File: src/rtl/bcd_counter_chain_if.sv
// ---------------------------------------------------------------------------
// bcd_counter_chain_if
// Control/status bundle for the multi-digit BCD counter.
//   master : drives clr, load, load_val, enable, up, limit;
//            observes count, tc, ovf, load_err
//   slave  : the counter itself (inverse directions)
// There is no valid/ready handshake on this bundle. Every control input is
// sampled on each rising clock edge, and every status output is valid in
// every cycle.
// ---------------------------------------------------------------------------
interface bcd_counter_chain_if #(
    parameter int DIGITS = 4
);
    localparam int W = 4 * DIGITS;

    logic         clr;
    logic         load;
    logic [W-1:0] load_val;
    logic         enable;
    logic         up;
    logic [W-1:0] limit;
    logic [W-1:0] count;
    logic         tc;
    logic         ovf;
    logic         load_err;

    modport master (
        output clr, load, load_val, enable, up, limit,
        input  count, tc, ovf, load_err
    );

    modport slave (
        input  clr, load, load_val, enable, up, limit,
        output count, tc, ovf, load_err
    );
endinterface

File: src/rtl/bcd_counter_chain.sv
// ---------------------------------------------------------------------------
// bcd_counter_chain
// Up/down counter made of DIGITS cascaded decimal digits. The count runs
// against an inclusive, programmable BCD limit. WRAP selects the behaviour
// at the boundary: 1 = wrap, 0 = saturate.
//   clk, rst_n : rising-edge clock; asynchronous active-low reset
//   bus.slave  : clr/load/load_val/enable/up/limit in;
//                count/tc/ovf/load_err out
// Priority per edge: clr > load > enable > hold.
// tc is combinational. ovf and load_err are registered one-cycle pulses.
// ---------------------------------------------------------------------------
module bcd_counter_chain #(
    parameter int DIGITS = 4,
    parameter bit WRAP   = 1'b1
) (
    input  logic                clk,
    input  logic                rst_n,
    bcd_counter_chain_if.slave  bus
);
    localparam int W = 4 * DIGITS;

    logic [W-1:0] count_q, count_d;
    logic         ovf_q, ovf_d;
    logic         load_err_q, load_err_d;

    logic [W-1:0] lim_s;
    logic [W-1:0] load_s;
    logic         load_bad;
    logic         at_top;
    logic         at_zero;
    logic         above;

    // Replace every non-BCD digit with 'sub'. Also flags whether any digit
    // was replaced.
    function automatic logic [W:0] sanitize(input logic [W-1:0] v,
                                            input logic [3:0]   sub);
        logic [W-1:0] r;
        logic         bad;
        r   = v;
        bad = 1'b0;
        for (int k = 0; k < DIGITS; k++) begin
            if (v[4*k +: 4] > 4'd9) begin
                r[4*k +: 4] = sub;
                bad         = 1'b1;
            end
        end
        return {bad, r};
    endfunction

    // The carry moves into digit k+1 only while every lower digit rolls 9->0.
    function automatic logic [W-1:0] bcd_inc(input logic [W-1:0] v);
        logic [W-1:0] r;
        logic         c;
        r = v;
        c = 1'b1;
        for (int k = 0; k < DIGITS; k++) begin
            if (c) begin
                if (v[4*k +: 4] == 4'd9) begin
                    r[4*k +: 4] = 4'd0;
                end else begin
                    r[4*k +: 4] = v[4*k +: 4] + 4'd1;
                    c           = 1'b0;
                end
            end
        end
        return r;
    endfunction

    // The borrow moves into digit k+1 only while every lower digit rolls 0->9.
    function automatic logic [W-1:0] bcd_dec(input logic [W-1:0] v);
        logic [W-1:0] r;
        logic         b;
        r = v;
        b = 1'b1;
        for (int k = 0; k < DIGITS; k++) begin
            if (b) begin
                if (v[4*k +: 4] == 4'd0) begin
                    r[4*k +: 4] = 4'd9;
                end else begin
                    r[4*k +: 4] = v[4*k +: 4] - 4'd1;
                    b           = 1'b0;
                end
            end
        end
        return r;
    endfunction

    logic [W:0] lim_full;
    logic [W:0] load_full;

    always_comb begin
        lim_full  = sanitize(bus.limit, 4'd9);
        load_full = sanitize(bus.load_val, 4'd0);
        lim_s     = lim_full[W-1:0];
        load_s    = load_full[W-1:0];
        load_bad  = load_full[W];
        // Both operands hold only valid BCD digits. A plain unsigned compare
        // of the packed vectors therefore equals a numeric decimal compare.
        at_top    = (count_q >= lim_s);
        above     = (count_q > lim_s);
        at_zero   = (count_q == '0);
    end

    always_comb begin
        count_d    = count_q;
        ovf_d      = 1'b0;
        load_err_d = 1'b0;
        if (bus.clr) begin
            count_d = '0;
        end else if (bus.load) begin
            count_d    = load_s;
            load_err_d = load_bad;
        end else if (bus.enable) begin
            if (bus.up) begin
                if (at_top) begin
                    count_d = WRAP ? '0 : count_q;
                    ovf_d   = 1'b1;
                end else begin
                    count_d = bcd_inc(count_q);
                end
            end else begin
                if (at_zero) begin
                    count_d = WRAP ? lim_s : count_q;
                    ovf_d   = 1'b1;
                end else if (above) begin
                    // A count above the limit re-enters the range at the
                    // limit. This is not a boundary event, so ovf stays low.
                    count_d = lim_s;
                end else begin
                    count_d = bcd_dec(count_q);
                end
            end
        end
    end

    always_ff @(posedge clk or negedge rst_n) begin
        if (!rst_n) begin
            count_q    <= '0;
            ovf_q      <= 1'b0;
            load_err_q <= 1'b0;
        end else begin
            count_q    <= count_d;
            ovf_q      <= ovf_d;
            load_err_q <= load_err_d;
        end
    end

    assign bus.count    = count_q;
    assign bus.ovf      = ovf_q;
    assign bus.load_err = load_err_q;
    assign bus.tc       = bus.up ? at_top : at_zero;
endmodule

File: src/flat_wrapper.sv
// flat-port wrapper written by rule: the top's interface ports become plain ports
module bcd_counter_chain_flat 
#(
    parameter int DIGITS = 4,
    parameter bit WRAP   = 1'b1
)
  (clk, rst_n, bus_clr, bus_load, bus_load_val, bus_enable, bus_up, bus_limit, bus_count, bus_tc, bus_ovf, bus_load_err);
  bcd_counter_chain_if #(.DIGITS(DIGITS)) bus_i ();
  input  logic clk;
  input  logic rst_n;
  input wire logic [$bits(bus_i.clr)-1:0] bus_clr;
  input wire logic [$bits(bus_i.load)-1:0] bus_load;
  input wire logic [$bits(bus_i.load_val)-1:0] bus_load_val;
  input wire logic [$bits(bus_i.enable)-1:0] bus_enable;
  input wire logic [$bits(bus_i.up)-1:0] bus_up;
  input wire logic [$bits(bus_i.limit)-1:0] bus_limit;
  output wire logic [$bits(bus_i.count)-1:0] bus_count;
  output wire logic [$bits(bus_i.tc)-1:0] bus_tc;
  output wire logic [$bits(bus_i.ovf)-1:0] bus_ovf;
  output wire logic [$bits(bus_i.load_err)-1:0] bus_load_err;
  assign bus_i.clr = bus_clr;
  assign bus_i.load = bus_load;
  assign bus_i.load_val = bus_load_val;
  assign bus_i.enable = bus_enable;
  assign bus_i.up = bus_up;
  assign bus_i.limit = bus_limit;
  assign bus_count = bus_i.count;
  assign bus_tc = bus_i.tc;
  assign bus_ovf = bus_i.ovf;
  assign bus_load_err = bus_i.load_err;
  bcd_counter_chain #(.DIGITS(DIGITS), .WRAP(WRAP)) u_core (.clk(clk), .rst_n(rst_n), .bus(bus_i));
endmodule
File: config.mk
export PLATFORM = asap7
export DESIGN_NAME = bcd_counter_chain_flat
export DESIGN_NICKNAME = d
export VERILOG_FILES = /design/src/rtl/bcd_counter_chain_if.sv /design/src/rtl/bcd_counter_chain.sv /design/src/flat_wrapper.sv
export SDC_FILE = /design/constraint.sdc
export NUM_CORES = 1
export LEC_CHECK = 0
export ABC_AREA = 1
export BUFFER_PORTS_ARGS = -buffer_cell BUFx2_ASAP7_75t_R
export CAP_MARGIN = 5
export CORE_MARGIN = 1.5
export CORE_UTILIZATION = 63
export CORNER = BC
export CTS_CLUSTER_DIAMETER = 25
export CTS_CLUSTER_SIZE = 30
export DETAILED_ROUTE_END_ITERATION = 10
export GPL_TIMING_DRIVEN = 1
export PLACE_DENSITY = 0.89
export SLEW_MARGIN = 20
export SYNTH_ARGS = -nofsm -noshare
export SYNTH_HDL_FRONTEND = slang
export SYNTH_SLANG_ARGS = --single-unit
File: constraint.sdc
# times in ps, capacitances in fF
create_clock -name clk -period 710 [get_ports clk]
set_input_delay 35.5 -clock clk [delete_from_list [all_inputs] [get_ports clk]]
set_output_delay 35.5 -clock clk [all_outputs]
set_load 0.5 [all_outputs]
==> metrics.md, run 1 <==
| Metric | Value |
|---|---|
| Status | complete, no violations |
| Post-Syn Area | 42.81 sq um |
| DIE AREA | 126.4 sq um |
| Slowest cell delay on critical path | 73 ps |
| Routability cong. | 0.5976 |
| Die width | 11.24 um |
| Hold slack | 2.449 ps |
| M4 wire length | 129 um |
| Core Area | 66.48 sq um |
| Via Count | 3598 |
| CTS tree | built |
| HPWL after DPL | 806.7 um |
| LEAKAGE | 27.18 nW |
| Crit path required time | 736 ps |
| Synth Register Bits | 18 |
| Async set-reset flop share out of synthesis | 1.000 |
| Wire length on M2 | 320 um |
| Least-Margin Pin Slew | 142.1 ps |
| CTS Sinks | 18 |
| Gr ovfl total | 0 |
| Die Span Y | 11.24 um |
| Share of cells above drive strength 1 | 0.2554 |
| H-tree level count | 1 |
| Clock Tree Root | BUFx2 |
| P_int | 0.0001808 W |
| Post-CTS Hold Buffers | 0 |
| Clock transition at the registers of the reported paths | 27 ps |
| RSZ-0062 raised after global routing | no |
| Logic pwr share | 0.740 |
| Most used flip-flop cell after synthesis | DFFASRHQNx1 |
| Antenna fix cells | 0 |
| Routed WL | 959 um |
| Peak Freq | 2692 MHz |
| Final hold vios | 0 |
| Top-area cell type share of the netlist area | 0.1594 |
| Critical Path Fanout Max | 19 |
| I/O pin count | 57 |
| Worst Hold Class | in -> async |
| Number of CTS-inserted buffers | 3 |
| Ranking of synthesized cells by instance count | INVx1 (56), NAND2x1 (56), AOI21x1 (47) |
| CP cell instances | INVx4 > AOI21x1 > OAI21x1 > NOR2x1 > NAND2x1 > NOR3x1 > AOI21x1 > OAI21x1 > INVx2 > NAND2x1 > AOI21x1 > AND2x2 > NOR2x1 |
| Post-route antenna net violation count | 0 |
| Max VDD drop | 2.121 mV |
| Yosys warns | 1 |
| Max-slew violations | 0 |
| First-pass GRT wire length | 1566 um |
| Final Critical Period | 371.5 ps |
| First-pass DRT Iterations | 4 |
| Gate Count Post-Synth | 405 |
| Switch share | 0.5462 |
| CP max stage cell | OAI21x1 |
| Slew HR | 0.5561 |
| Register area share after synthesis | 0.1594 |
| Initial DRC Count | 33 |
| Clk network pwr share | 0.066 |
| Unique masters post-synth | 28 |
| Avg WL per Cell | 1.823 um |
| Tcrit/Tclk final | 0.5233 |
| DRC | 0 |
| M3 WL | 478 um |
| Setup Buffers After CTS | 0 |
| Max cap viols | 0 |
| Maximum root-to-sink buffer count | 2 |
| Largest net degree at the start of global routing | 20 |
| WS Path Type | reg -> reg |
| CP delay by family, top | compound AO/OA/AOI/OAI gates |
| Worst setup SP type | register |
| Crit end category | register |
| Via-per-instance ratio | 6.840 |
| Mean Syn Cell Area | 0.1057 sq um |
| Number of port buffers | 56 |
| Crit-path most repeated cell | AOI21x1 |
| Top cell type by total area after synthesis | DFFASRHQNx1 |
| Initial Util | 0.6439 |
| Vias in the first global route | 3383 |
| P_sw | 0.0002177 W |
| Sequential power share | 0.194 |
| CP arrival | 397 ps |
| Final Setup Violations | 0 |
| CP bufs+invs | 2 |
| Row cnt | 30 |
| Clk_skew | 2.594 ps |
| Final #Nets | 505 |
| Final TNS setup | 0 ps |
| Total global-route track usage | 0.09422 |
| Synth-to-Final Area Change | 13.21% |
| Power per cell area | 8223 mW/mm^2 |
| Clk Latency, worst-skew pair | 36 ps |
| Top cells by area, synth | DFFASRHQNx1 (16%), AOI21x1 (13%), NAND2x1 (11%) |
| Post_cts resized | 0 |
## metrics by stage
step	instances	cell area, sq um	setup slack [ps]	total power, W	util
2_1_floorplan	422	43.55	418.2	0.0003362	-
3_3_place_gp	522	48.07	354.6	0.0003660	0.7230
3_5_place_dp	522	48.07	346.8	0.0003704	0.7230
4_1_cts	526	48.46	343.3	0.0003966	0.7289
5_1_grt	526	48.46	329.2	0.0004125	0.7289
6_report	526	48.46	338.5	0.0003985	0.7289
## metal layers
layer / GRT usage / part of all wire / up-vias
M7: 0 / 0 / -
M6: 0 / 0.0010 / 0
M5: 0.01660 / 0.030 / 2
M4: 0.03083 / 0.13 / 42
M3: 0.1982 / 0.50 / 270
M2: 0.2090 / 0.33 / 1860
M1: - / - / 1424
## worst paths after layout
path	cells past startpoint	end	slack, ps	from
min	1	u_core.bus.count[2]	2	rst_n
max	13	u_core.bus.count[15]	338	u_core.bus.count[14]
max in group asynchronous	1	u_core.bus.count[12]	693	rst_n
min in group clk	2	u_core.bus.ovf	8	bus_enable
max reg2reg	13	u_core.bus.count[15]	338	u_core.bus.count[14]
min reg2reg	2	u_core.bus.count[1]	65	u_core.bus.count[1]
## worst register-to-register path, stage delays in order (launching register included)
cell and delay, ps:
DFFASRHQNx1 72, INVx4 17, AOI21x1 15, OAI21x1 11, NOR2x1 11, NAND2x1 13
NOR3x1 17, AOI21x1 31, OAI21x1 74, INVx2 47, NAND2x1 22, AOI21x1 10
AND2x2 17, NOR2x1 7
## logic make-up after synthesis
group,after synthesis,share of synthesized area
AOI/OAI and AO/OA,118,0.3096
buffers and inverters,80,0.1001
and+or+nand+nor,173,0.3750
adders and majority gates,2,0.006131
other,1,0.001022
DFF,18,0.1594
xor gates and xnor gates,13,0.04871
## area by class of cell
cell class                      instances  area (sq um)
Multi-Input combinational cell        306         31.65
Fill cell                             373         18.02
Tap cell                               60         1.750
Inverter                               64         2.974
Tie cell                               18        0.7873
Clock buffer                            4        0.3937
Timing Repair Buffer                   56         4.082
Sequential cell                        18         6.823
## registers in the layout, indices dropped and copies added (netlist names)
signal	count
u_core.bus.count	16
u_core.bus.load_err	1
u_core.bus.ovf	1
## cells in the final DEF, fill, tap and decap left out, types with 3 or more instances in the layout
| master | Yosys | routed |
|---|---|---|
| OR4x1 | 12 | 12 |
| XOR2x2 | 12 | 12 |
| AO21x1 | 19 | 19 |
| NOR2x1 | 44 | 44 |
| DFFASRHQNx1 | 18 | 18 |
| TIEHIx1 | 1 | 18 |
| OA21x2 | 10 | 10 |
| AOI21x1 | 47 | 47 |
| AND3x1 | 24 | 24 |
| NAND2x1 | 56 | 56 |
| NOR3x1 | 4 | 4 |
| NAND3x1 | 3 | 3 |
| AND4x1 | 4 | 4 |
| INVx1 | 56 | 56 |
| AOI211x1 | 3 | 3 |
| OAI21x1 | 38 | 38 |
| BUFx2 | 10 | 59 |
| INVx2 | 6 | 6 |
| AND2x2 | 21 | 21 |
## power by group through the flow
stage / sequential (W) / combinational (W) / clock, W
detailed placement: 0.0000781 / 0.000292 / 0
CTS: 0.0000771 / 0.000293 / 0.0000260
global route: 0.0000786 / 0.000307 / 0.0000271
global placement: 0.0000777 / 0.000288 / 0
finish: 0.0000773 / 0.000295 / 0.0000264
floorplan: 0.0000573 / 0.000279 / 0
(Power assumes the default switching activity.)
==> inputs of run 2 (changes only) <==
--- a/config.mk
+++ b/config.mk
@@ -9,13 +9,13 @@
 export BUFFER_PORTS_ARGS = -buffer_cell BUFx2_ASAP7_75t_R
 export CAP_MARGIN = 5
 export CORE_MARGIN = 1.5
-export CORE_UTILIZATION = 63
+export CORE_UTILIZATION = 58
 export CORNER = BC
 export CTS_CLUSTER_DIAMETER = 25
 export CTS_CLUSTER_SIZE = 30
 export DETAILED_ROUTE_END_ITERATION = 10
 export GPL_TIMING_DRIVEN = 1
-export PLACE_DENSITY = 0.89
+export PLACE_DENSITY = 0.83
 export SLEW_MARGIN = 20
 export SYNTH_ARGS = -nofsm -noshare
 export SYNTH_HDL_FRONTEND = slang
==> constraint.sdc (replaced) <==
# times in ps, capacitances in fF
create_clock -name clk -period 380 [get_ports clk]
set_input_delay 19 -clock clk [delete_from_list [all_inputs] [get_ports clk]]
set_output_delay 19 -clock clk [all_outputs]
set_load 0.5 [all_outputs]
==> metrics.md, run 2 (same netlist as run 1, synthesis figures left out) <==
| Metric | Value |
|---|---|
| Gr ovfl total | 0 |
| Core Area | 71.41 sq um |
| Avg WL per Cell | 1.820 um |
| Slew HR | 0.6150 |
| RSZ-0062 raised after global routing | no |
| P_sw | 0.0004059 W |
| Logic pwr share | 0.743 |
| Via-per-instance ratio | 6.876 |
| Critical path origin | u_core.bus.count[14] |
| Clk Latency, worst-skew pair | 35 ps |
| Final TNS setup | 0 ps |
| Total global-route track usage | 0.08724 |
| DRC | 0 |
| HPWL after DPL | 830.7 um |
| Final Critical Period | 336.5 ps |
| Antenna fix cells | 0 |
| H-tree level count | 1 |
| Status | complete, no violations |
| Worst Hold Class | in -> reg |
| Filler cells | 428 |
| Final #Nets | 510 |
| CTS tree | built |
| Share of cells above drive strength 1 | 0.2633 |
| Fin util | 0.6848 |
| Setup Buffers After CTS | 0 |
| Initial Util | 0.5994 |
| Max-slew violations | 0 |
| Final Setup Violations | 0 |
| Largest net degree at the start of global routing | 19 |
| Sequential power share | 0.193 |
| Post-route cell area | 48.90 sq um |
| Clk_skew | 2.648 ps |
| Number of flip-flops in the largest register | 16 |
| Worst setup endpoint | u_core.bus.count[3] |
| RR Endpoint | u_core.bus.count[3] |
| Number of CTS-inserted buffers | 3 |
| WS Path Type | reg -> reg |
| Row cnt | 31 |
| Post-route antenna net violation count | 0 |
| Most common cell after layout, fill and taps aside | BUFx2 |
| Die width | 11.59 um |
| Routability cong. | 0.6207 |
| Post_cts resized | 0 |
| Final hold vios | 0 |
| Synth-to-Final Area Change | 14.24% |
| CTS Sinks | 18 |
| Die Span Y | 11.59 um |
| LEAKAGE | 27.42 nW |
| Clock transition at the registers of the reported paths | 26 ps |
| Tcrit/Tclk final | 0.8855 |
| Most frequent cells in the layout | BUFx2 (63), INVx1 (56), NAND2x1 (56), AOI21x1 (47), NOR2x1 (44) |
| Routed WL | 970 um |
| DIE AREA | 134.3 sq um |
| Maximum root-to-sink buffer count | 2 |
| Via Count | 3665 |
| Switch share | 0.5447 |
| FF-to-FF path depth | 12 |
| Worst R2R Start | u_core.bus.count[14] |
| Clk network pwr share | 0.064 |
| I/O pin count | 57 |
| Number of port buffers | 56 |
| First-pass DRT Iterations | 2 |
| Peak Freq | 2972 MHz |
| First-pass GRT wire length | 1570 um |
| Least-Margin Pin Slew | 123.2 ps |
| CP arrival | 359 ps |
| Clock Tree Root | BUFx2 |
| Area after DPL | 48.22 sq um |
| Critical Path Fanout Max | 12 |
| P_int | 0.0003392 W |
| Worst setup SP type | register |
| Initial DRC Count | 88 |
| Power per cell area | 15240 mW/mm^2 |
| Vias in the first global route | 3404 |
| Max cap viols | 0 |
| Crit path required time | 403 ps |
| R2R setup slack | 44 ps |
| Crit end category | register |
| Max VDD drop | 3.693 mV |
-- run 2: changes by cell type in the layout (fill, tap and decap cells not counted), sizes merged --
cell and change:
BUF +5
-- run 2: metrics by stage --
step | hold slack [ps] | setup slack [ps] | std cells | power, W
2_1_floorplan | 2.097 | 89.50 | 422 | 0.0006281
3_3_place_gp | 28.90 | 55.79 | 525 | 0.0006876
3_5_place_dp | 29.08 | 48.30 | 525 | 0.0006942
4_1_cts | 0.3645 | 46.39 | 532 | 0.0007424
5_1_grt | 2.915 | 28.80 | 533 | 0.0007721
6_report | 2.460 | 43.51 | 533 | 0.0007451
-- run 2: timing repair --
item,CTS,global route
setup endpoints to repair,0,0
endpoints found under the hold margin,20,6
hold buffers,3,1
-- run 2: cell type report --
cell class | instances | area, sq um | area share
clock buffers | 4 | 0.3937 | 0.008050
inverters | 64 | 2.974 | 0.06082
multi-input cells | 306 | 31.65 | 0.6473
flip-flops and latches | 18 | 6.823 | 0.1395
well taps | 62 | 1.808 | 0.03697
tie cells | 18 | 0.7873 | 0.01610
repair buffers | 61 | 4.461 | 0.09123
-- run 2: worst min path at each step --
stage                          startpoint                  end  slack, ps  cells past startpoint
after floorplan                     rst_n  u_core.bus.count[0]          2                      0
after global placement              rst_n  u_core.bus.count[1]         29                      1
after detailed placement            rst_n  u_core.bus.count[0]         29                      1
after CTS                           rst_n  u_core.bus.count[0]        0.4                      2
after global routing      bus_load_val[1]  u_core.bus.count[1]          3                      3
final                     bus_load_val[1]  u_core.bus.count[1]          2                      3
-- run 2: critical path: stages (launching register included) --
cell	delay [ps]
DFFASRHQNx1	71
INVx4	19
AOI21x1	11
OAI21x1	15
NOR2x1	11
NAND2x1	16
NOR3x1	19
AOI21x1	34
OAI21x1	39
INVx2	40
OA21x2	26
OAI21x1	9
AOI21x1	9
-- run 2: power by group through the flow --
| stage | combinational, W | sequential [W] | clock [W] |
|---|---|---|---|
| floorplan | 0.000521 | 0.000107 | 0 |
| global placement | 0.000543 | 0.000144 | 0 |
| detailed placement | 0.000549 | 0.000145 | 0 |
| CTS | 0.000551 | 0.000143 | 0.0000483 |
| global route | 0.000576 | 0.000147 | 0.0000496 |
| finish | 0.000554 | 0.000144 | 0.0000478 |
-- run 2: per-layer routing --
layer / up-vias / wire (um) / track usage
M2: 1905 / 336 / 0.1924
M1: 1434 / - / -
M4: 43 / 120 / 0.02482
M7: - / 0 / 0
M3: 283 / 474 / 0.1819
M5: 0 / 39 / 0.02196
M6: 0 / 0 / 0
==> inputs of run 3 (changes only) <==
--- a/config.mk
+++ b/config.mk
@@ -5,11 +5,11 @@
 export SDC_FILE = /design/constraint.sdc
 export NUM_CORES = 1
 export LEC_CHECK = 0
-export ABC_AREA = 1
+export ABC_AREA = 0
 export BUFFER_PORTS_ARGS = -buffer_cell BUFx2_ASAP7_75t_R
 export CAP_MARGIN = 5
 export CORE_MARGIN = 1.5
-export CORE_UTILIZATION = 58
+export CORE_UTILIZATION = 57
 export CORNER = BC
 export CTS_CLUSTER_DIAMETER = 25
 export CTS_CLUSTER_SIZE = 30
==> metrics.md, run 3 <==
| Metric | Value |
|---|---|
| Status | complete, but fails checks |
| Failing checks | hold timing |
| WS Path Type | reg -> reg |
| Max-slew violations | 0 |
| Clock transition at the registers of the reported paths | 27 ps |
| Crit path required time | 404 ps |
| First-pass GRT wire length | 1492 um |
| Die Span Y | 11.25 um |
| CTS Sinks | 18 |
| Final hold vios | 3 |
| Tcrit/Tclk final | 0.8786 |
| Critical Path Fanout Max | 11 |
| Worst Hold Class | in -> async |
| Core Area | 66.48 sq um |
| Slew HR | 0.7359 |
| First-pass DRT Iterations | 4 |
| Worst setup SP type | register |
| Peak Freq | 2995 MHz |
| Unique masters post-synth | 46 |
| FF-to-FF path depth | 9 |
| Final worst slack | 46.13 ps |
| Gate Count Post-Synth | 337 |
| Row cnt | 30 |
| Count leader, synth | INVx1 |
| R2R setup slack | 46 ps |
| Post-Syn Area | 38.78 sq um |
| Clock Tree Root | BUFx2 |
| Routed WL | 942 um |
| Ranking of synthesized cells by instance count | INVx1 (31), AND2x2 (27), AO21x1 (25) |
| Via-per-instance ratio | 7.702 |
| Hold slack | -0.3263 ps |
| Most used flip-flop cell after synthesis | DFFASRHQNx1 |
| Number of CTS-inserted buffers | 3 |
| CP arrival | 357 ps |
| Routability cong. | 0.5973 |
| Power per cell area | 14780 mW/mm^2 |
| Worst R2R Start | u_core.bus.count[10] |
| Post-route antenna net violation count | 0 |
| Number of port buffers | 56 |
| Final Setup Violations | 0 |
| Top-area cell type share of the netlist area | 0.1759 |
| Max VDD drop | 2.598 mV |
| Die width | 11.25 um |
| Filler cells | 417 |
| Least-Margin Pin Slew | 84.51 ps |
| Top cell type by total area after synthesis | DFFASRHQNx1 |
| RR Endpoint | u_core.bus.count[12] |
| I/O pin count | 57 |
| Register area share after synthesis | 0.1759 |
| Gr ovfl total | 0 |
| Vias in the first global route | 3165 |
| Max cap viols | 0 |
| Final Critical Period | 333.9 ps |
| Via Count | 3535 |
| Initial DRC Count | 117 |
| Yosys warns | 1 |
| RSZ-0062 raised after global routing | no |
| Total global-route track usage | 0.09038 |
| Synth Register Bits | 18 |
| HPWL after DPL | 753.5 um |
| Clk Latency, worst-skew pair | 35 ps |
| DIE AREA | 126.5 sq um |
| Most frequent cells in the layout | BUFx2 (61), INVx1 (31), AND2x2 (27), AO21x1 (25), NOR2x1 (24) |
| Final #Nets | 438 |
| Pre-CTS setup slack | 52.50 ps |
| Share of cells above drive strength 1 | 0.4261 |
| Number of flip-flops in the largest register | 16 |
| Clk_skew | 3.213 ps |
| Initial Util | 0.5833 |
| Crit end category | register |
| CTS tree | built |
| Maximum root-to-sink buffer count | 2 |
| Mean Syn Cell Area | 0.1151 sq um |
| H-tree level count | 1 |
| Final TNS setup | 0 ps |
| Setup Buffers After CTS | 0 |
| Synth-to-Final Area Change | 13.80% |
| Antenna fix cells | 0 |
| Most common cell after layout, fill and taps aside | BUFx2 |
| Top cells by area, synth | DFFASRHQNx1 (18%), AND2x2 (6.1%), OA21x2 (6.1%) |
| LEAKAGE | 25.48 nW |
| Avg WL per Cell | 2.052 um |
| Largest net degree at the start of global routing | 19 |
| Async set-reset flop share out of synthesis | 1.000 |
| DRC | 0 |
==> run 3: cell count changes after synthesis, moves of 9 or more <==
cell,before,now
AO22x1,1,11
AOI21x1,47,8
INVx1,56,31
NAND2x1,56,10
NOR2x1,44,24
OA211x2,0,10
OA21x2,10,23
OAI21x1,38,7
OR3x1,0,22
XOR2x2,12,3
==> run 3: kinds of logic after synthesis <==
family / synth area share
XOR/XNOR: 0.03759
flip-flops: 0.1759
AO/OA/AOI/OAI: 0.3684
other: 0.001128
buffers and inverters: 0.09774
AND/OR/NAND/NOR: 0.3192
==> run 3: worst max path at each step <==
stage	from	end	slack, ps	depth (start not counted)
2_1_floorplan	u_core.bus.count[13]	u_core.bus.count[13]	88	11
3_3_place_gp	u_core.bus.count[10]	u_core.bus.count[4]	57	9
3_5_place_dp	u_core.bus.count[10]	u_core.bus.count[12]	53	9
4_1_cts	u_core.bus.count[10]	u_core.bus.count[12]	50	9
5_1_grt	u_core.bus.count[10]	u_core.bus.count[12]	37	9
6_report	u_core.bus.count[10]	u_core.bus.count[12]	46	9
==> run 3: through the flow <==
step           area [sq um]  total power (W)  utilization  std cells
2_1_floorplan         39.53        0.0005490            -        354
3_3_place_gp          43.59        0.0005994       0.6557        453
3_5_place_dp          43.59        0.0006032       0.6557        453
4_1_cts               44.13        0.0006503       0.6638        459
5_1_grt               44.13        0.0006757       0.6638        459
6_report              44.13        0.0006521       0.6638        459
==> run 3: area by class of cell <==
type	instances	area, sq um	share of cell area
tie cells	18	0.7873	0.01784
inverters	35	1.589	0.03601
multi-input cells	261	28.12	0.6373
flip-flops and latches	18	6.823	0.1546
repair buffers	63	4.666	0.1057
clock buffers	4	0.3937	0.008920
well taps	60	1.750	0.03964
==> run 3: per-layer routing <==
layer,wire (um),GRT usage
M2,338,0.2072
M7,0,0
M3,455,0.1829
M6,0,0
M4,112,0.02280
M5,36,0.02490
==> run 3: power breakdown <==
part           switching (W)   total, W  internal [W]
registers          0.0000488   0.000139     0.0000907
clock network      0.0000248  0.0000473     0.0000225
logic               0.000229   0.000465      0.000237
==> run 3: critical path, stage by stage, from the launching register on <==
cell         delay (ps)
DFFASRHQNx1          69
XNOR2x1              24
OR3x1                23
AND2x2               16
OR5x1                43
AO221x1              40
AND4x2               30
AO32x2               37
NOR2x1               17
OA22x2               20
==> run 3: timing repair <==
item	in CTS	in global routing
endpoints found under the hold margin	19	0
gates resized for setup	0	0
hold buffers	2	0
